File: src/rtl/axi4lite_cmd_queue_pkg.sv
// Shared types for the AXI4-Lite command queue: command record, FSM states
// and default bus widths.
package axi4lite_cmd_queue_pkg;

  localparam int CQ_ADDR_W = 2;
  localparam int CQ_DATA_W = 8;

  typedef enum logic [1:0] {
    IDLE,
    ISSUE,
    WAIT
  } state_t;

  typedef struct packed {
    logic                 we;
    logic [CQ_ADDR_W-1:0] addr;
    logic [CQ_DATA_W-1:0] wdata;
  } cmd_t;

endpackage

File: src/rtl/axi4lite_cmd_queue_if.sv
// User-side handshake between the command queue and the AXI4-Lite master.
// The queue owns the master modport; the master engine owns the slave modport.
interface axi4lite_cmd_queue_if
  import axi4lite_cmd_queue_pkg::*;
#(
  parameter int ADDR_WIDTH = CQ_ADDR_W,
  parameter int DATA_WIDTH = CQ_DATA_W
);
  logic                  start_write;
  logic [ADDR_WIDTH-1:0] write_addr;
  logic [DATA_WIDTH-1:0] write_data;
  logic                  start_read;
  logic [ADDR_WIDTH-1:0] read_addr;
  logic                  m_done;
  logic [DATA_WIDTH-1:0] m_read_data;

  modport master (
    output start_write, write_addr, write_data, start_read, read_addr,
    input  m_done, m_read_data
  );

  modport slave (
    input  start_write, write_addr, write_data, start_read, read_addr,
    output m_done, m_read_data
  );
endinterface

File: src/rtl/axi4lite_cmd_queue_sync_fifo.sv
// Single-clock FIFO with occupancy count; pushes while full are dropped
// regardless of a same-cycle pop.
module sync_fifo #(
  parameter int WIDTH = 11,
  parameter int DEPTH = 4,
  localparam int PTR_W = $clog2(DEPTH),
  localparam int CNT_W = PTR_W + 1
) (
  input  logic             clk,
  input  logic             rst_n,
  input  logic             push,
  input  logic             pop,
  input  logic [WIDTH-1:0] din,
  output logic [WIDTH-1:0] dout,
  output logic             full,
  output logic             empty,
  output logic [CNT_W-1:0] count
);
  logic [WIDTH-1:0] mem [DEPTH];
  logic [PTR_W-1:0] wr_ptr, rd_ptr;
  logic             do_push, do_pop;

  assign full    = (count == CNT_W'(DEPTH));
  assign empty   = (count == '0);
  assign do_push = push && !full;
  assign do_pop  = pop && !empty;
  assign dout    = mem[rd_ptr];

  always_ff @(posedge clk) begin
    if (!rst_n) begin
      wr_ptr <= '0;
      rd_ptr <= '0;
      count  <= '0;
    end else begin
      if (do_push) wr_ptr <= wr_ptr + 1'b1;
      if (do_pop)  rd_ptr <= rd_ptr + 1'b1;
      case ({do_push, do_pop})
        2'b10:   count <= count + 1'b1;
        2'b01:   count <= count - 1'b1;
        default: ;
      endcase
    end
  end

  always_ff @(posedge clk) begin
    if (do_push) mem[wr_ptr] <= din;
  end
endmodule

File: src/rtl/axi4lite_cmd_queue.sv
// Pad-side command capture, FIFO buffering and one-at-a-time issue to the
// AXI4-Lite master, with a WAIT timeout so a hung transfer cannot stall the queue.
module axi4lite_cmd_queue
  import axi4lite_cmd_queue_pkg::*;
#(
  parameter int ADDR_WIDTH     = CQ_ADDR_W,
  parameter int DATA_WIDTH     = CQ_DATA_W,
  parameter int FIFO_DEPTH     = 4,
  parameter int TIMEOUT_CYCLES = 255
) (
  input  logic                  clk,
  input  logic                  rst_n,
  input  logic                  cmd_strobe,
  input  logic                  cmd_we,
  input  logic [ADDR_WIDTH-1:0] cmd_addr,
  input  logic [DATA_WIDTH-1:0] cmd_wdata,
  axi4lite_cmd_queue_if.master  bus,
  output logic [DATA_WIDTH-1:0] rd_data,
  output logic                  rd_valid,
  output logic                  busy,
  output logic                  fifo_full,
  output logic                  overflow,
  output logic                  timeout_err
);
  typedef struct packed {
    logic                  we;
    logic [ADDR_WIDTH-1:0] addr;
    logic [DATA_WIDTH-1:0] wdata;
  } entry_t;

  localparam int         ENTRY_W  = $bits(entry_t);
  localparam int         CNT_W    = $clog2(FIFO_DEPTH) + 1;
  localparam logic [7:0] TMO_LAST = 8'(TIMEOUT_CYCLES - 1);

  logic                  strobe_p0, strobe_p1, strobe_p2;
  entry_t                cmd_p0, cmd_p1, head;
  logic                  push, pop, fifo_empty, tmo_hit, hold_we;
  logic [CNT_W-1:0]      fifo_count;
  logic [7:0]            tmo_cnt;
  logic [ADDR_WIDTH-1:0] wr_addr_q, rd_addr_q;
  logic [DATA_WIDTH-1:0] wr_data_q;
  state_t                state, state_nxt;

  // Stage p0/p1: two-flop synchronizer; p2: edge detect.
  always_ff @(posedge clk) begin
    if (!rst_n) begin
      strobe_p0 <= 1'b0;
      strobe_p1 <= 1'b0;
      strobe_p2 <= 1'b0;
    end else begin
      strobe_p0 <= cmd_strobe;
      strobe_p1 <= strobe_p0;
      strobe_p2 <= strobe_p1;
    end
  end

  always_ff @(posedge clk) begin
    cmd_p0 <= entry_t'({cmd_we, cmd_addr, cmd_wdata});
    cmd_p1 <= cmd_p0;
  end

  assign push = strobe_p1 && !strobe_p2;

  sync_fifo #(.WIDTH(ENTRY_W), .DEPTH(FIFO_DEPTH)) u_fifo (
    .clk   (clk),
    .rst_n (rst_n),
    .push  (push),
    .pop   (pop),
    .din   (cmd_p1),
    .dout  (head),
    .full  (fifo_full),
    .empty (fifo_empty),
    .count (fifo_count)
  );

  always_ff @(posedge clk) begin
    if (!rst_n) state <= IDLE;
    else        state <= state_nxt;
  end

  always_comb begin
    state_nxt = state;
    pop       = 1'b0;
    tmo_hit   = 1'b0;
    case (state)
      IDLE: begin
        if (!fifo_empty) begin
          pop       = 1'b1;
          state_nxt = ISSUE;
        end
      end
      ISSUE: state_nxt = WAIT;
      WAIT: begin
        if (bus.m_done) begin
          state_nxt = IDLE;
        end else if (tmo_cnt == TMO_LAST) begin
          tmo_hit   = 1'b1;
          state_nxt = IDLE;
        end
      end
      default: state_nxt = IDLE;
    endcase
  end

  // Hold registers load on pop so addr/data are stable before the start pulse.
  always_ff @(posedge clk) begin
    if (!rst_n) begin
      hold_we     <= 1'b0;
      wr_addr_q   <= '0;
      wr_data_q   <= '0;
      rd_addr_q   <= '0;
      rd_data     <= '0;
      rd_valid    <= 1'b0;
      tmo_cnt     <= '0;
      overflow    <= 1'b0;
      timeout_err <= 1'b0;
    end else begin
      if (pop) begin
        hold_we <= head.we;
        if (head.we) begin
          wr_addr_q <= head.addr;
          wr_data_q <= head.wdata;
        end else begin
          rd_addr_q <= head.addr;
        end
      end
      if (state == ISSUE) begin
        tmo_cnt <= '0;
        if (!hold_we) rd_valid <= 1'b0;
      end
      if (state == WAIT) begin
        tmo_cnt <= tmo_cnt + 8'd1;
        if (bus.m_done && !hold_we) begin
          rd_data  <= bus.m_read_data;
          rd_valid <= 1'b1;
        end
      end
      if (tmo_hit)             timeout_err <= 1'b1;
      if (push && fifo_full)   overflow    <= 1'b1;
    end
  end

  assign bus.start_write = (state == ISSUE) && hold_we;
  assign bus.start_read  = (state == ISSUE) && !hold_we;
  assign bus.write_addr  = wr_addr_q;
  assign bus.write_data  = wr_data_q;
  assign bus.read_addr   = rd_addr_q;
  assign busy            = (state != IDLE) || (fifo_count != '0);
endmodule
File: src/flat_wrapper.sv
// flat-port wrapper written by rule: the top's interface ports become plain ports
module axi4lite_cmd_queue_flat import axi4lite_cmd_queue_pkg::*;
#(
  parameter int ADDR_WIDTH     = CQ_ADDR_W,
  parameter int DATA_WIDTH     = CQ_DATA_W,
  parameter int FIFO_DEPTH     = 4,
  parameter int TIMEOUT_CYCLES = 255
)
  (clk, rst_n, cmd_strobe, cmd_we, cmd_addr, cmd_wdata, rd_data, rd_valid, busy, fifo_full, overflow, timeout_err, bus_start_write, bus_write_addr, bus_write_data, bus_start_read, bus_read_addr, bus_m_done, bus_m_read_data);
  axi4lite_cmd_queue_if #(.ADDR_WIDTH(ADDR_WIDTH), .DATA_WIDTH(DATA_WIDTH)) bus_i ();
  input  logic clk;
  input  logic rst_n;
  input  logic cmd_strobe;
  input  logic cmd_we;
  input  logic [ADDR_WIDTH-1:0] cmd_addr;
  input  logic [DATA_WIDTH-1:0] cmd_wdata;
  output logic [DATA_WIDTH-1:0] rd_data;
  output logic rd_valid;
  output logic busy;
  output logic fifo_full;
  output logic overflow;
  output logic timeout_err;
  output wire logic [$bits(bus_i.start_write)-1:0] bus_start_write;
  output wire logic [$bits(bus_i.write_addr)-1:0] bus_write_addr;
  output wire logic [$bits(bus_i.write_data)-1:0] bus_write_data;
  output wire logic [$bits(bus_i.start_read)-1:0] bus_start_read;
  output wire logic [$bits(bus_i.read_addr)-1:0] bus_read_addr;
  input wire logic [$bits(bus_i.m_done)-1:0] bus_m_done;
  input wire logic [$bits(bus_i.m_read_data)-1:0] bus_m_read_data;
  assign bus_start_write = bus_i.start_write;
  assign bus_write_addr = bus_i.write_addr;
  assign bus_write_data = bus_i.write_data;
  assign bus_start_read = bus_i.start_read;
  assign bus_read_addr = bus_i.read_addr;
  assign bus_i.m_done = bus_m_done;
  assign bus_i.m_read_data = bus_m_read_data;
  axi4lite_cmd_queue #(.ADDR_WIDTH(ADDR_WIDTH), .DATA_WIDTH(DATA_WIDTH), .FIFO_DEPTH(FIFO_DEPTH), .TIMEOUT_CYCLES(TIMEOUT_CYCLES)) u_core (.clk(clk), .rst_n(rst_n), .cmd_strobe(cmd_strobe), .cmd_we(cmd_we), .cmd_addr(cmd_addr), .cmd_wdata(cmd_wdata), .bus(bus_i), .rd_data(rd_data), .rd_valid(rd_valid), .busy(busy), .fifo_full(fifo_full), .overflow(overflow), .timeout_err(timeout_err));
endmodule
File: config.mk
export PLATFORM = asap7
export DESIGN_NAME = axi4lite_cmd_queue_flat
export DESIGN_NICKNAME = d
export VERILOG_FILES = /design/src/rtl/axi4lite_cmd_queue_pkg.sv /design/src/rtl/axi4lite_cmd_queue_if.sv /design/src/rtl/axi4lite_cmd_queue_sync_fifo.sv /design/src/rtl/axi4lite_cmd_queue.sv /design/src/flat_wrapper.sv
export SDC_FILE = /design/constraint.sdc
export NUM_CORES = 1
export LEC_CHECK = 0
export ABC_AREA = 0
export BUFFER_PORTS_ARGS = -buffer_cell BUFx3_ASAP7_75t_R
export CAP_MARGIN = 20
export CORE_MARGIN = 1.5
export CORE_UTILIZATION = 45
export CORNER = TC
export DETAILED_ROUTE_END_ITERATION = 12
export HOLD_SLACK_MARGIN = 6.0
export MAX_ROUTING_LAYER = M5
export PLACE_DENSITY_LB_ADDON = 0.15
export SLEW_MARGIN = 20
export SYNTH_ARGS = -nofsm -noshare
export SYNTH_HDL_FRONTEND = slang
export SYNTH_SLANG_ARGS = --single-unit
File: constraint.sdc
# times in ps, capacitances in fF
create_clock -name clk -period 590 [get_ports clk]
set_clock_uncertainty 10 [all_clocks]
set_input_delay 59 -clock clk [delete_from_list [all_inputs] [get_ports clk]]
set_output_delay 59 -clock clk [all_outputs]
set_load 2 [all_outputs]
==> flow_summary.yaml, run 1 <==
status:
  result_of_the_run: "complete, no violations"
final_layout:
  layout-area-overhead-vs-synth_pct: 13.60
  finalCoreUtilization: 0.5273
  fill_cells: 731
  nets: 597
  post_route_cells_drive_above_1_share: 0.3921
  number_of_antenna_cells_inserted: 0
  post_layout_nonfiller_instances: 667
yosys:
  avgSynthCellArea_um2: 0.1327
  ys_async_sr_fraction: 0
  synth_top_area_share: 0.4875
  yosysUniqueCellTypes: 27
  synthCells: 505
  ys_dominant_reg_cell: "DFFHQNx1_ASAP7_75t_R"
  synth_area_um2: 67.00
  ys_ff_latch: 112
  post-synth-top-area-cell: "DFFHQNx1_ASAP7_75t_R"
  synth.yosys.warnings: 1
  ys_top_cells_by_area: "DFFHQNx1_ASAP7_75t_R, NAND2x1_ASAP7_75t_R, OA211x2_ASAP7_75t_R, INVx1_ASAP7_75t_R, AND2x2_ASAP7_75t_R"
  synthesis.nets: 528
  synth_sequential_area_ratio: 0.4875
timing:
  finalCritPeriodShare: 0.6021
  final.min_clock_period_ps: 355.2
  setup_repair_after_global_routing_missed_its_margin: "no"
  final-hold-violation-count: 0
  finalSetupViolCount: 0
  setup_total_negative_slack_ps: 0
  slew_violations: 0
  fmax_mhz: 2815
  max_slew.worst_pin.slew_ps: 162.0
  relSlewSlack: 0.4937
grt:
  grt_max_degree: 46
  grt_first_pass_wirelength_mm: 1.754
  number_of_global_route_vias_before_repair: 3735
  grt.total_usage: 0.07643
  globalRoute.totalOverflow: 0
hold_path:
  min-delay-path-class: "in -> reg"
cts:
  post_cts_resized: 0
  insertion_delay_ps: 69
  cts_tree: "done"
  cts_root_buf: "BUFx4_ASAP7_75t_R"
  cts-root-to-sink-buffers: 2
  cts.sink_count: 112
  cts_max_level: 3
  cts.clk_slew.worst_paths_ps: 33
  numCtsBuffers: 9
pwr:
  power.combinational.fraction: 0.334
  power_switching_mw: 0.2160
  vdd_drop_max_uv: 2139
  cellLeakagePower_nw: 72.32
  power_per_cell_area_nw_per_um2: 8864
  seq_power_share: 0.472
  p_sw_frac: 0.3202
  internal_power_consumption_mw: 0.4586
  power.clock.fraction: 0.195
critical_path:
  timing.setup.critical_path_class: "reg -> reg"
  timing.critical_path.to_type: "flip-flop"
  cp_max_fo: 20
  worst_ep_arrival_time_ps: 400
  cp-start-kind: "flip-flop"
  crit_required_ps: 635
detailed_routing:
  totalWireLength_mm: 1.080
  dr_wl_m3_um: 472
  via_per_inst: 6.241
  dr.first_iter.drc_count: 100
  wl_per_cell_um: 1.619
  vias: 4163
  m4RoutedLength_um: 74
  route.layer.m2.wl_um: 501
  route.antenna.remaining_nets: 0
  total_drc_errors_in_the_routed_layout: 0
  drtPass1Iterations: 3
floorplan:
  die_area_um2: 231.1
  num_io_pins: 50
  number_of_placement_rows: 44
  initial_standard_cell_utilization_of_the_core: 0.4641
  core_region_area_um2: 144.3
  die_w_um: 15.20
  floorplan.die.height_um: 15.20
place:
  placed_cells: 616
  globalplace.congestion: 0.5953
  detailedPlacementHpwl_um: 764.6
  port_buffers: 49
flow_run:
  number_of_maximum_capacitance_violations: 0
[cell usage after synthesis (2+ instances only)]
| master | instances |
|---|---|
| OAI21x1_ASAP7_75t_R | 4 |
| AND2x2_ASAP7_75t_R | 37 |
| OA211x2_ASAP7_75t_R | 41 |
| BUFx4f_ASAP7_75t_R | 5 |
| NOR2x1_ASAP7_75t_R | 13 |
| OR2x2_ASAP7_75t_R | 9 |
| INVx1_ASAP7_75t_R | 76 |
| AO32x1_ASAP7_75t_R | 2 |
| AND3x1_ASAP7_75t_R | 14 |
| XNOR2x2_ASAP7_75t_R | 4 |
| NAND2x1_ASAP7_75t_R | 55 |
| AO21x1_ASAP7_75t_R | 29 |
| OR4x1_ASAP7_75t_R | 4 |
| BUFx2_ASAP7_75t_R | 13 |
| AND3x2_ASAP7_75t_R | 2 |
| AOI21x1_ASAP7_75t_R | 24 |
| AND4x1_ASAP7_75t_R | 2 |
| BUFx3_ASAP7_75t_R | 5 |
| OR3x1_ASAP7_75t_R | 16 |
| BUFx6f_ASAP7_75t_R | 4 |
| OA21x2_ASAP7_75t_R | 29 |
| DFFHQNx1_ASAP7_75t_R | 112 |
[layer usage]
layer	share of wire	up-vias	global-route usage
M1	-	1773	-
M2	0.46	2208	0.1442
M3	0.44	155	0.1030
M4	0.069	27	0.01898
M5	0.030	0	0.02321
M6	0	0	-
M7	0	-	-
[area by class of cell]
class / count / area (µm²) / share of cell area
inverters: 77 / 3.383 / 0.04444
flip-flops and latches: 112 / 32.66 / 0.4291
repair buffers: 85 / 6.926 / 0.09100
clock inverters: 5 / 0.7436 / 0.009770
clock buffers: 11 / 1.429 / 0.01877
multi-input cells: 289 / 28.40 / 0.3732
well taps: 88 / 2.566 / 0.03372
[cells by family (layout without fill, tap and decap cells)]
group                     after synthesis  count (layout)  share of synthesized area
AOI/OAI and AO/OA                     129             129                     0.2057
xor gates and xnor gates                5               5                    0.01197
buffers and inverters                 104             178                    0.08857
DFF                                   112             112                     0.4875
and+or+nand+nor                       155             155                     0.2063
[registers in the layout, summed over array words and instances, names as in the netlist, named ones only]
name / flops
u_core.strobe_p0: 1
u_core.u_fifo.count: 3
u_core.u_fifo.wr_ptr: 2
u_core.bus.write_data: 8
u_core.strobe_p2: 1
u_core.tmo_cnt: 8
u_core.state: 2
u_core.timeout_err: 1
u_core.overflow: 1
u_core.rd_valid: 1
u_core.bus.read_addr: 2
u_core.u_fifo.mem: 44
u_core.strobe_p1: 1
u_core.hold_we: 1
u_core.u_fifo.rd_ptr: 2
u_core.bus.write_addr: 2
u_core.rd_data: 8
u_core.cmd_p0: 11
u_core.cmd_p1: 11
[stage by stage]
step / cell area [µm²] / hold slack (ps) / power (mW) / setup WS, ps
3_3_place_gp: 71.38 / 32.39 / 0.5486 / 248.4
3_5_place_dp: 71.38 / 32.77 / 0.5509 / 239.1
5_1_grt: 76.11 / 6.015 / 0.7000 / 217.9
6_report: 76.11 / 9.310 / 0.6746 / 234.8
4_1_cts: 75.89 / 6.086 / 0.6787 / 234.1
2_1_floorplan: 67.00 / 32.40 / 0.5099 / 336.1
[final timing paths]
path	from	end	slack (ps)	cells past startpoint
worst max register to register	flip-flop	u_core.bus.write_data[7]$_SDFFE_PN0P_	235	4
worst min-delay path	cmd_strobe	u_core.strobe_p0$_SDFF_PN0_	9	3
worst min register to register	u_core.cmd_p0[1]$_DFF_P_	u_core.cmd_p1[1]$_DFF_P_	29	1
worst max-delay path	flip-flop	u_core.bus.write_data[7]$_SDFFE_PN0P_	235	4
[worst max-delay path, stage by stage, from the launching register on]
cell and delay (ps):
DFFHQNx1_ASAP7_75t_R 91, INVx1_ASAP7_75t_R 49, OA211x2_ASAP7_75t_R 57, OAI21x1_ASAP7_75t_R 75, OA211x2_ASAP7_75t_R 53
[layout by cell type, fill, tap and decap left out, types with 2 or more instances in the layout]
cell type	instances
DFFHQNx1_ASAP7_75t_R	112
BUFx3_ASAP7_75t_R	50
OAI21x1_ASAP7_75t_R	4
OR3x1_ASAP7_75t_R	16
AND3x2_ASAP7_75t_R	2
NAND2x1_ASAP7_75t_R	55
BUFx4_ASAP7_75t_R	9
INVx1_ASAP7_75t_R	76
AND3x1_ASAP7_75t_R	14
OA21x2_ASAP7_75t_R	29
XNOR2x2_ASAP7_75t_R	4
AO32x1_ASAP7_75t_R	2
AOI21x1_ASAP7_75t_R	24
NOR2x1_ASAP7_75t_R	13
AO21x1_ASAP7_75t_R	29
OR2x2_ASAP7_75t_R	9
OA211x2_ASAP7_75t_R	41
AND2x2_ASAP7_75t_R	37
AND4x1_ASAP7_75t_R	2
INVx5_ASAP7_75t_R	2
OR4x1_ASAP7_75t_R	4
BUFx2_ASAP7_75t_R	36
[power groups by stage]
| stage | Clock, mW | Sequential [mW] | Combinational, mW |
|---|---|---|---|
| after floorplan | 0 | 0.320 | 0.190 |
| after global placement | 0 | 0.328 | 0.220 |
| after detailed placement | 0 | 0.329 | 0.222 |
| after CTS | 0.134 | 0.319 | 0.226 |
| after global routing | 0.141 | 0.321 | 0.238 |
| final | 0.131 | 0.318 | 0.225 |
[what timing repair did]
item,CTS,global route
hold buffers,32,3
setup buffers,0,0
endpoints found under the hold margin,13,3
Note: power is estimated with default switching activity, not from simulation.
==> run 2: changes to the inputs <==
Clock period 590 ps to 300 ps, I/O delays scaled along.
==> flow_summary.yaml, run 2 (synthesis gave the netlist of run 1 again) <==
status:
  result_of_the_run: "complete, no violations"
cts:
  cts.sink_count: 112
  numCtsBuffers: 9
  cts_tree: "done"
  cts_max_level: 3
  cts.clk_slew.worst_paths_ps: 33
  cts-root-to-sink-buffers: 2
  cts_root_buf: "BUFx4_ASAP7_75t_R"
  insertion_delay_ps: 71
grt:
  grt_max_degree: 46
  groute.layer.m3.usage: 0.1122
  grt.total_usage: 0.07921
  grt_first_pass_wirelength_mm: 1.833
  grtUsagem4: 0.01916
  global_route.peak_usage_layer: "M2"
  globalRoute.totalOverflow: 0
  number_of_global_route_vias_before_repair: 4051
  grt.m2_usage: 0.1455
timing:
  max_slew.worst_pin.slew_ps: 127.9
  setup_repair_after_global_routing_missed_its_margin: "no"
  final-hold-violation-count: 0
  finalSetupViolCount: 0
  relSlewSlack: 0.6004
  slew_violations: 0
  fmax_mhz: 3447
  finalCritPeriodShare: 0.9671
  worst_path_setup_slack_after_routing_ps: 9.861
  final.min_clock_period_ps: 290.1
  setup_total_negative_slack_ps: 0
critical_path:
  worst_ep_arrival_time_ps: 337
  cp_max_fo: 22
  crit_chain: "NAND2x2, OA211x2, AND3x2, OA21x2"
  worst-r2r-cell-count: 4
  worstReg2RegEnd: "u_core.u_fifo.mem[0][7]$_DFFE_PP_"
  timing.critical_path.to_type: "flip-flop"
  crit_required_ps: 347
  worst_path_largest_cell_delay_ps: 80
  critical-path-slowest-cell: "DFFHQNx1_ASAP7_75t_R"
  cp-start-kind: "flip-flop"
  worst_r2r_startpoint: "u_core.u_fifo.count[0]$_SDFFE_PN0P_"
  setup.reg_to_reg.worst_slack_ps: 10
  timing.setup.critical_path_class: "reg -> reg"
  critical_path.startpoint: "u_core.u_fifo.count[0]$_SDFFE_PN0P_"
final_layout:
  layout-area-overhead-vs-synth_pct: 17.85
  layout.cells.most_common_list: "DFFHQNx1_ASAP7_75t_R, INVx1_ASAP7_75t_R, BUFx2_ASAP7_75t_R"
  nets: 630
  finalCoreUtilization: 0.5470
  number_of_antenna_cells_inserted: 0
  largest-register: "u_core.u_fifo.mem"
  largestRegisters: "u_core.u_fifo.mem (44), u_core.cmd_p0 (11), u_core.cmd_p1 (11)"
  post_route_cells_drive_above_1_share: 0.4265
  leading_cell_type_in_the_layout_fill_and_taps_excluded: "DFFHQNx1_ASAP7_75t_R"
  finish.instance_area_um2: 78.95
  largest_reg_flops: 44
pwr:
  vdd_drop_max_uv: 3821
  cellLeakagePower_nw: 75.75
  power_per_cell_area_nw_per_um2: 17160
floorplan:
  num_io_pins: 50
  number_of_placement_rows: 44
  die_w_um: 15.20
  floorplan.die.height_um: 15.20
  core_region_area_um2: 144.3
  initial_standard_cell_utilization_of_the_core: 0.4641
  die_area_um2: 231.1
place:
  post_dp_cell_area_um2: 72.00
  port_buffers: 49
  globalplace.congestion: 0.6046
  placement.setup.worst_slack_ps: 15.18
  detailedPlacementHpwl_um: 778.2
detailed_routing:
  vias: 4258
  wl_per_cell_um: 1.597
  total_drc_errors_in_the_routed_layout: 0
  totalWireLength_mm: 1.118
  drtPass1Iterations: 3
  dr.first_iter.drc_count: 93
  via_per_inst: 6.083
  route.antenna.remaining_nets: 0
hold_path:
  holdCritStartpoint: "bus_m_done"
  min-delay-path-class: "in -> reg"
  min_delay_path_depth: 5
  whs_endpoint: "u_core.state[1]$_SDFFE_PN0P_"
flow_run:
  number_of_maximum_capacitance_violations: 0
run 2: how the worst max path moves through the flow:
stage	endpoint	slack, ps	cells past startpoint
after floorplan	u_core.u_fifo.mem[0][0]$_DFFE_PP_	46	6
after global placement	u_core.u_fifo.mem[3][7]$_DFFE_PP_	20	4
after CTS	bus_start_read	0.8	4
after global routing	u_core.u_fifo.mem[0][7]$_DFFE_PP_	2	4
final	u_core.u_fifo.mem[0][7]$_DFFE_PP_	10	4
after detailed placement	u_core.bus.write_data[5]$_SDFFE_PN0P_	15	6
run 2: through the flow:
| stage | cells | hold WS (ps) | power (mW) |
|---|---|---|---|
| after detailed placement | 623 | 24.29 | 1.099 |
| final | 700 | 9.396 | 1.355 |
| after CTS | 698 | 7.129 | 1.357 |
| after floorplan | 505 | 9.394 | 1.003 |
| after global placement | 623 | 24.22 | 1.094 |
| after global routing | 700 | 6.238 | 1.405 |
run 2: what timing repair did:
item / in CTS / in global routing
hold buffers: 59 / 0
resized for setup: 1 / 0
setup buffers: 0 / 2
pin swaps: 0 / 0
endpoints found under the hold margin: 32 / 0
setup endpoints to repair: 1 / 2
run 2: per-layer routing:
layer  share of wire  wire length (µm)
M7                 0                 0
M3              0.45               501
M6                 0                 0
M2              0.45               503
M5             0.029                32
M4             0.072                80
run 2: cell type report:
class | instances | area, µm²
Clock buffer | 11 | 1.327
Clock inverter | 5 | 1.079
Fill cell | 719 | 65.39
Inverter | 77 | 3.383
Multi-Input combinational cell | 289 | 28.40
Sequential cell | 112 | 32.67
Tap cell | 88 | 2.566
Timing Repair Buffer | 118 | 9.521
run 2: critical path: cells and delay by family (launching register included):
family          cells  cell delay, ps
simple gates        2              98
compound gates      2              83
flops               1              80
run 2: where the power goes:
| group | internal, mW | switching [mW] |
|---|---|---|
| Combinational | 0.257 | 0.221 |
| Sequential | 0.561 | 0.0547 |
| Clock | 0.0969 | 0.163 |
